$ cat src/rtl/kbd_pkg.sv
// Shared constants for the PS/2 set-2 scan decoder: prefix bytes, key event layout,
// decoder state encoding.
package kbd_pkg;

   localparam logic [7:0] SC_EXT  = 8'hE0;
   localparam logic [7:0] SC_BRK  = 8'hF0;
   localparam logic [7:0] SC_E1   = 8'hE1;
   localparam logic [7:0] SC_ERR0 = 8'h00;
   localparam logic [7:0] SC_ERR1 = 8'hFF;

   localparam int unsigned KEY_W   = 10;
   localparam int unsigned BRK_BIT = 9;
   localparam int unsigned EXT_BIT = 8;

   localparam logic [1:0] StIdle   = 2'd0;
   localparam logic [1:0] StExt    = 2'd1;
   localparam logic [1:0] StBrk    = 2'd2;
   localparam logic [1:0] StExtBrk = 2'd3;

endpackage

$ cat src/rtl/kbd_fifo.sv
// First-word-fall-through FIFO; pointers carry one extra wrap bit to tell full from empty.
module kbd_fifo #(
   parameter int unsigned DEPTH = 16,
   parameter int unsigned AW    = 4,
   parameter int unsigned W     = 10
) (
   input  logic         clk,
   input  logic         rst_n,
   input  logic         push,
   input  logic [W-1:0] din,
   input  logic         pop,
   output logic         accepted,
   output logic [W-1:0] dout,
   output logic         valid,
   output logic         full
);

   logic [AW:0]  wp_q, rp_q;
   logic [W-1:0] mem [DEPTH];
   logic         do_pop;

   assign full     = (wp_q[AW] != rp_q[AW]) && (wp_q[AW-1:0] == rp_q[AW-1:0]);
   assign valid    = (wp_q != rp_q);
   assign do_pop   = pop && valid;
   // A pop in the same cycle frees the slot, so a push into a full FIFO still lands.
   assign accepted = push && (!full || do_pop);
   assign dout     = valid ? mem[rp_q[AW-1:0]] : '0;

   always_ff @(posedge clk or negedge rst_n) begin
      if (!rst_n) begin
         wp_q <= '0;
         rp_q <= '0;
      end else begin
         if (accepted) wp_q <= wp_q + {{AW{1'b0}}, 1'b1};
         if (do_pop)   rp_q <= rp_q + {{AW{1'b0}}, 1'b1};
      end
   end

   always_ff @(posedge clk) begin
      if (accepted) mem[wp_q[AW-1:0]] <= din;
   end

endmodule

$ cat src/rtl/kbd_scan_decoder.sv
// Brings keyboard scan bytes into the CPU clock domain, folds E0/F0 prefixes into
// 10-bit key events and queues them for the CPU.
module kbd_scan_decoder
   import kbd_pkg::*;
#(
   parameter int unsigned DEPTH = 16,
   parameter int unsigned AW    = 4
) (
   input  logic             CLK,
   input  logic             RSTN,
   input  logic [7:0]       KCODE,
   input  logic             KCOME,
   input  logic             RD,
   input  logic             CLR_OVF,
   output logic [KEY_W-1:0] KEY,
   output logic             VALID,
   output logic             FULL,
   output logic             OVF
);

   logic             s1_q, s2_q, s3_q;
   logic             hit;
   logic [1:0]       state_q, state_d;
   logic             push, accepted, is_err;
   logic             ev_brk, ev_ext;
   logic [KEY_W-1:0] ev;
   logic             ovf_q;

   // Reset to 1 so a strobe already high at reset release yields no rising edge.
   always_ff @(posedge CLK or negedge RSTN) begin
      if (!RSTN) begin
         s1_q <= 1'b1;
         s2_q <= 1'b1;
         s3_q <= 1'b1;
      end else begin
         s1_q <= KCOME;
         s2_q <= s1_q;
         s3_q <= s2_q;
      end
   end

   assign hit    = s2_q && !s3_q;
   assign is_err = (KCODE == SC_ERR0) || (KCODE == SC_ERR1) || (KCODE == SC_E1);

   always_comb begin
      state_d = state_q;
      push    = 1'b0;
      ev_brk  = 1'b0;
      ev_ext  = 1'b0;
      if (hit) begin
         case (state_q)
            StIdle: begin
               if (KCODE == SC_EXT)      state_d = StExt;
               else if (KCODE == SC_BRK) state_d = StBrk;
               else if (!is_err)         push = 1'b1;
            end
            StExt: begin
               if (KCODE == SC_BRK)      state_d = StExtBrk;
               else if (KCODE == SC_EXT) state_d = StExt;
               else begin
                  state_d = StIdle;
                  push    = !is_err;
                  ev_ext  = 1'b1;
               end
            end
            StBrk: begin
               if (KCODE == SC_BRK) state_d = StBrk;
               else begin
                  state_d = StIdle;
                  push    = !is_err && (KCODE != SC_EXT);
                  ev_brk  = 1'b1;
               end
            end
            default: begin
               state_d = StIdle;
               push    = !is_err && (KCODE != SC_EXT) && (KCODE != SC_BRK);
               ev_brk  = 1'b1;
               ev_ext  = 1'b1;
            end
         endcase
      end
   end

   always_comb begin
      ev          = '0;
      ev[7:0]     = KCODE;
      ev[BRK_BIT] = ev_brk;
      ev[EXT_BIT] = ev_ext;
   end

   always_ff @(posedge CLK or negedge RSTN) begin
      if (!RSTN) begin
         state_q <= StIdle;
         ovf_q   <= 1'b0;
      end else begin
         state_q <= state_d;
         // A fresh drop outranks a simultaneous clear.
         if (push && !accepted) ovf_q <= 1'b1;
         else if (CLR_OVF)      ovf_q <= 1'b0;
      end
   end

   kbd_fifo #(
      .DEPTH (DEPTH),
      .AW    (AW),
      .W     (KEY_W)
   ) u_fifo (
      .clk      (CLK),
      .rst_n    (RSTN),
      .push     (push),
      .din      (ev),
      .pop      (RD),
      .accepted (accepted),
      .dout     (KEY),
      .valid    (VALID),
      .full     (FULL)
   );

   assign OVF = ovf_q;

endmodule

$ cat config.mk
export PLATFORM = ihp-sg13g2
export DESIGN_NAME = kbd_scan_decoder
export DESIGN_NICKNAME = d
export VERILOG_FILES = /design/src/rtl/kbd_pkg.sv /design/src/rtl/kbd_fifo.sv /design/src/rtl/kbd_scan_decoder.sv
export SDC_FILE = /design/constraint.sdc
export NUM_CORES = 1
export LEC_CHECK = 0
export BUFFER_PORTS_ARGS = -buffer_cell sg13g2_buf_2
export CAP_MARGIN = 20
export CORE_MARGIN = 24
export CORE_UTILIZATION = 65
export DETAILED_ROUTE_END_ITERATION = 10
export PLACE_DENSITY = 0.94
export SLEW_MARGIN = 10
export SYNTH_ARGS = -nofsm -noshare
export SYNTH_HDL_FRONTEND = slang
export SYNTH_SLANG_ARGS = --single-unit
$ cat constraint.sdc
create_clock -name CLK -period 3.84 [get_ports CLK]
set_input_delay 0.192 -clock CLK [delete_from_list [all_inputs] [get_ports CLK]]
set_output_delay 0.192 -clock CLK [all_outputs]
set_load 0.005 [all_outputs]
==> run metrics, run 1 <==
status=complete, but fails checks; violated checks=fanout limit; clock skew=0.0112 ns; crit path launch type=flip-flop; CTS sink count=approximately 180; Yosys reg bits=roughly 180; drt wl/cell=roughly 36 µm; Setup Viol. Count Final=0; Metal4 wire len=between 1500 and 2000 µm; Final Hold Viols=0; Fin Setup TNS=0 ns; Worst slew margin=0.783; WL final=around 28000 µm; number of setup buffers added after CTS=0; H-tree Lvls=5; Max stage delay on crit path=between 0.3 and 0.4 ns; final worst-path cycle share=0.628; Tightest Hold Check Type=in -> async; number of diodes=0; count leader, synth=dfrbpq_1; synthesis-to-layout area growth=17.9%; Slowest-stage cell, CP=buf_1; crit path DAT=~2.2 ns; Req. time, crit path=3.65 ns; DR vias=5342; wl on Metal2=approximately 15000 µm; Initial Utilization=0.672; main area contributors after synthesis=dfrbpq_1 57%, mux2_1 19%, mux4_1 11%, buf_8 1.9%, nand3_1 1.3%; Worst-Skew Late Latency=roughly 0.37 ns; first-pass GRT wire length=~43000 µm; Yosys cell types=28; post-layout total power=slightly above 0.007 W; Post-Route Utilization=0.792; Synth area leader=dfrbpq_1; Leakage=around 440 nW; RSZ-0062 raised after global routing=no; grt ovf=0; total CTS buffers=49; post-synthesis sequential area ratio=0.574; DRT iter0 DRCs=approximately 420; post-route cell area=approximately 18000 µm²; Metal3 wire len=approximately 12000 µm; drt drc=0; Slew @ Worst Pin=approximately 0.54 ns; CTS tree=done; vias in the first global route=approximately 5.6k; Boundary Pins=26; Ys Warns=1; Vias/cell=6.68; ratio of cells with drive above 1 in the final layout=0.0975; first-pass iteration count of the detailed router=5; post-synthesis cell count=550; Synth Flop Type=dfrbpq_1; Final min period=between 2 and 2.5 ns; Clk Tree Root Cell=buf_8; CP Class=reg -> out; placed instance area=16100 µm²; dpl hpwl=19600 µm; endpoint type of the worst setup path=primary output; pins over their fanout limit=1; number of antenna-violating nets in the routed design=0; port bufs=25; Avg Inst Size Synth=between 20 and 30 µm²; initial antenna violation count=0; CTS clk-pin slew, worst paths=0.03 ns; fmax=slightly above 400 MHz; Vert. Die Dim=around 200 µm; Worst Path Max Fanout=6; number of hold buffers added after cts=2; NumNets Final=roughly 800; post-synth design cell area=between 15000 and 20000 µm²; Bufs on Longest Clock Path=3; n_taps=0; Die Width=approximately 200 µm; Most common cell on crit path=buf_1; Final Max Tran Viols=0; Die Footprint=40000 µm²; row count=39; Power Density=roughly 400 nW/µm²; Post-synth top cells=176 x dfrbpq_1, 161 x mux2_1, 42 x mux4_1; largest net degree at the start of global routing=17; Core ar.=around 22000 µm²; max_cap viols=0; Peak VDD IR=0.00578 V; post-cts repair resize count=0; gr usage total=0.0968; top-area cell type share of the netlist area=0.574; CP cell instances=buf_1 > buf_1 > buf_1 > mux4_1 > a22oi_1 > a21oi_1 > buf_2; Final Wtd Congestion=0.456
## metal layers
metal / part of all wire / GRT usage / up-vias
Metal1: - / - / 2555
Metal2: 0.52 / 0.250 / 2540
Metal3: 0.41 / 0.144 / 236
Metal4: 0.060 / 0.00624 / 11
Metal5: 0.0038 / 0 / -
## layout make-up
type / count / area (µm²)
clock buffer: 49 / 1500
clock inverter: 16 / 87.1
fill: 718 / 4660
inverter: 6 / 34.5
multi-input combinational: 309 / 5620
sequential: 176 / 8620
tie: 160 / 1160
timing repair buffer: 84 / 673
## metrics by stage
stage / setup WS (ns) / instances / hold slack [ns]
after floorplan: 2.55 / 709 / 0.184
after global placement: 1.77 / 733 / 0.191
after detailed placement: 1.67 / 733 / 0.186
after CTS: 1.45 / 800 / 0.0196
after global routing: 1.33 / 800 / 0.00530
final: 1.43 / 800 / 0.0423
## sequential cells by signal (all words and copies together), names as in the netlist
signal,cells
s1_q,1
u_fifo.wp_q,5
s2_q,1
s3_q,1
u_fifo.mem,160
state_q,2
u_fifo.rp_q,5
OVF,1
## placed cells by master, fill, tap and decap left out, drive strengths merged, types with 7 or more instances in the layout
master / netlist / routed
xnor2: 11 / 11
inv: 6 / 22
a22oi: 17 / 17
nand3: 21 / 21
tiehi: 1 / 160
dfrbpq: 176 / 176
mux2: 161 / 161
mux4: 42 / 42
a21oi: 10 / 10
and2: 7 / 7
buf: 58 / 131
## where the power goes
group	internal, W	switching (W)
clock network	0.00125	0.000603
registers	0.00334	0.000281
logic	0.000973	0.000632
total	0.00556	0.00152
## path summary, 6_finish.rpt
path | to | slack, ns | start | cells after the start
max | KEY[6] | 1.43 | u_fifo.rp_q[0] | 7
min | s2_q | 0.04 | RSTN | 1
max reg2reg | u_fifo.mem[2][6] | 1.64 | u_fifo.rp_q[3] | 8
min reg2reg | s2_q | 0.20 | s1_q | 0
max in group asynchronous | state_q[0] | 3.56 | RSTN | 2
min in group CLK | u_fifo.rp_q[2] | 0.06 | RD | 3
## critical path: cells and delay by family, from the launching register on
kind | cells | cell delay, ns
buf+inv | 4 | 1.01
mux | 1 | 0.31
compound gates | 2 | 0.29
flops | 1 | 0.24
## cells by family after synthesis
| group | after synthesis | share of synthesized area |
|---|---|---|
| buffers and inverters | 64 | 0.0510 |
| and+or+nand+nor | 61 | 0.0387 |
| muxes | 203 | 0.301 |
| other | 1 | 0.000483 |
| xor gates and xnor gates | 15 | 0.0145 |
| AOI/OAI and AO/OA | 30 | 0.0201 |
| DFF | 176 | 0.574 |
No activity file was read; power rests on OpenSTA's default activity.
==> run 2: changes to the inputs <==
--- a/config.mk
+++ b/config.mk
@@ -8,9 +8,9 @@
 export BUFFER_PORTS_ARGS = -buffer_cell sg13g2_buf_2
 export CAP_MARGIN = 20
 export CORE_MARGIN = 24
-export CORE_UTILIZATION = 65
+export CORE_UTILIZATION = 61
 export DETAILED_ROUTE_END_ITERATION = 10
-export PLACE_DENSITY = 0.94
+export PLACE_DENSITY = 0.89
 export SLEW_MARGIN = 10
 export SYNTH_ARGS = -nofsm -noshare
 export SYNTH_HDL_FRONTEND = slang
==> constraint.sdc (replaced) <==
create_clock -name CLK -period 2.25 [get_ports CLK]
set_input_delay 0.1125 -clock CLK [delete_from_list [all_inputs] [get_ports CLK]]
set_output_delay 0.1125 -clock CLK [all_outputs]
set_load 0.005 [all_outputs]
==> run 2 against run 1 <==
Compared with the run above: the flow still finishes with violations (fanout limit); clock power grew 70%; global-route usage shrank 0.45 points; hold slack lost 0.019 ns; critical path depth is 1 lower; first-iteration DRC count decreased by 23%; core utilization decreased by 3.4 points; clock skew decreased by 0.0025 ns; count of clock-buffer cells in the layout unchanged; non-clock buffer count up 17; critical path type unchanged; highest routed layer unchanged.
==> run metrics, run 2 (same netlist as run 1, synthesis figures left out) <==
DRT iter0 DRCs=about 330; status=complete, but fails checks; Req. time, crit path=between 2 and 2.5 ns; crit path DAT=2.05 ns; Final Max Tran Viols=0; endpoint type of the worst setup path=primary output; vias in the first global route=around 5.6k; largest net degree at the start of global routing=17; cells on worst reg2reg path=7; max_cap viols=0; NumNets Final=816; number of antenna-violating nets in the routed design=0; Slew @ Worst Pin=0.580 ns; drt wl/cell=35.0 µm; ratio of cells with drive above 1 in the final layout=0.104; wl on Metal2=15100 µm; Post-Route Utilization=0.758; Setup Viol. Count Final=0; crit path launch type=flip-flop; Worst-Skew Late Latency=0.37 ns; row count=40; CP Class=reg -> out; Leakage=a little over 500 nW; Fin Setup TNS=0 ns; first-pass iteration count of the detailed router=4; Boundary Pins=26; drt drc=0; Metal3 wire len=between 10000 and 15000 µm; grt ovf=0; Worst slew margin=0.769; Slowest-stage cell, CP=buf_1; n_taps=0; WP depth=6; most frequent cells in the layout=176 x dfrbpq_1, 161 x mux2_1, 160 x tiehi; WL final=between 20000 and 30000 µm; initial antenna violation count=0; CP cell instances=buf_1 > buf_1 > mux4_1 > mux4_1 > and2_1 > buf_2; DR vias=approximately 5.4k; violated checks=fanout limit; Final min period=around 2.2 ns; commonest non-fill, non-tap cell in the layout=dfrbpq_1; Vias/cell=6.56; clock skew=between 0.008 and 0.009 ns; hold path cells=2; Metal4 wire len=1640 µm; Vert. Die Dim=approximately 200 µm; CTS sink count=between 150 and 200; Max stage delay on crit path=0.40 ns; total CTS buffers=49; port bufs=25; Die Footprint=between 40000 and 50000 µm²; Final Hold Viols=0; Final Wtd Congestion=approximately 0.48; Core ar.=23700 µm²; Clk Tree Root Cell=buf_8; pins over their fanout limit=1; H-tree Lvls=5; RSZ-0062 raised after global routing=no; Initial Utilization=0.635; CP top delay family=buffers and inverters; Worst Path Max Fanout=8; CTS clk-pin slew, worst paths=0.03 ns; CTS tree=done; Tightest Hold Check Type=in -> reg; synthesis-to-layout area growth=19.4%; fmax=462 MHz; gr usage total=0.0923; number of setup buffers added after CTS=0; Die Width=roughly 200 µm; Bufs on Longest Clock Path=3; number of diodes=0; dpl hpwl=a little under 20000 µm; max reg flops=160; Peak VDD IR=approximately 0.0083 V; Buf/Inv on CP=3; Power Density=672 nW/µm²; first-pass GRT wire length=43700 µm; final worst-path cycle share=0.963
==> run 2: changes by cell type in the layout (fill, tap and decap cells not counted), sizes merged <==
cell / before / now
dlygate4sd3: 2 / 7
buf: 131 / 143
==> run 2: path summary, 6_finish.rpt <==
path	end	slack, ns	startpoint
max	KEY[2]	0.08	u_fifo.rp_q[0]
min	u_fifo.mem[6][3]	0.02	KCODE[3]
max reg2reg	u_fifo.mem[15][2]	0.41	u_fifo.rp_q[1]
min reg2reg	s2_q	0.21	s1_q
max in group asynchronous	s3_q	1.63	RSTN
min in group asynchronous	s2_q	0.29	RSTN
==> run 2: routing by layer <==
metal,vias to the layer above,global-route usage,part of all wire
Metal1,2572,-,-
Metal4,2,0.00241,0.057
Metal5,-,0,0.00077
Metal3,204,0.136,0.41
Metal2,2579,0.243,0.53
==> run 2: worst reg2reg max path, delay by kind of cell, from the launching register on <==
kind,cells,stage delay [ns]
AOI/OAI and AO/OA,1,0.24
xor gates and xnor gates,1,0.20
buffers and inverters,2,0.43
DFF,1,0.31
muxes,1,0.17
and+or+nand+nor,2,0.37
==> run 2: power breakdown <==
group	switching (W)	internal [W]
Combinational	0.00107	0.00167
Sequential	0.000475	0.00569
Clock	0.00102	0.00213
==> run 2: cell type report <==
type | count | area, µm²
inverter | 6 | 34.5
clock inverter | 16 | 87.1
fill | 841 | 5720
clock buffer | 49 | 1500
multi-input combinational | 309 | 5620
timing repair buffer | 101 | 904
sequential | 176 | 8620
tie | 160 | 1160
==> run 2: stage by stage <==
step | total power (W) | instance area (µm²) | instances | setup WS, ns | hold WS, ns
2_1_floorplan | 0.00817 | 16200 | 709 | 1.04 | 0.163
3_3_place_gp | 0.00872 | 16200 | 745 | 0.508 | 0.191
3_5_place_dp | 0.00885 | 16200 | 745 | 0.465 | 0.202
4_1_cts | 0.0121 | 17900 | 817 | 0.0905 | 0.00481
5_1_grt | 0.0125 | 17900 | 817 | 0.0123 | 0.00748
6_report | 0.0121 | 17900 | 817 | 0.0841 | 0.0235
==> run 2: what timing repair did <==
action	4_1_cts	5_1_grt
endpoints found under the hold margin	14	0
hold buffers	7	0
resized for setup	0	2
setup endpoints to repair	0	3
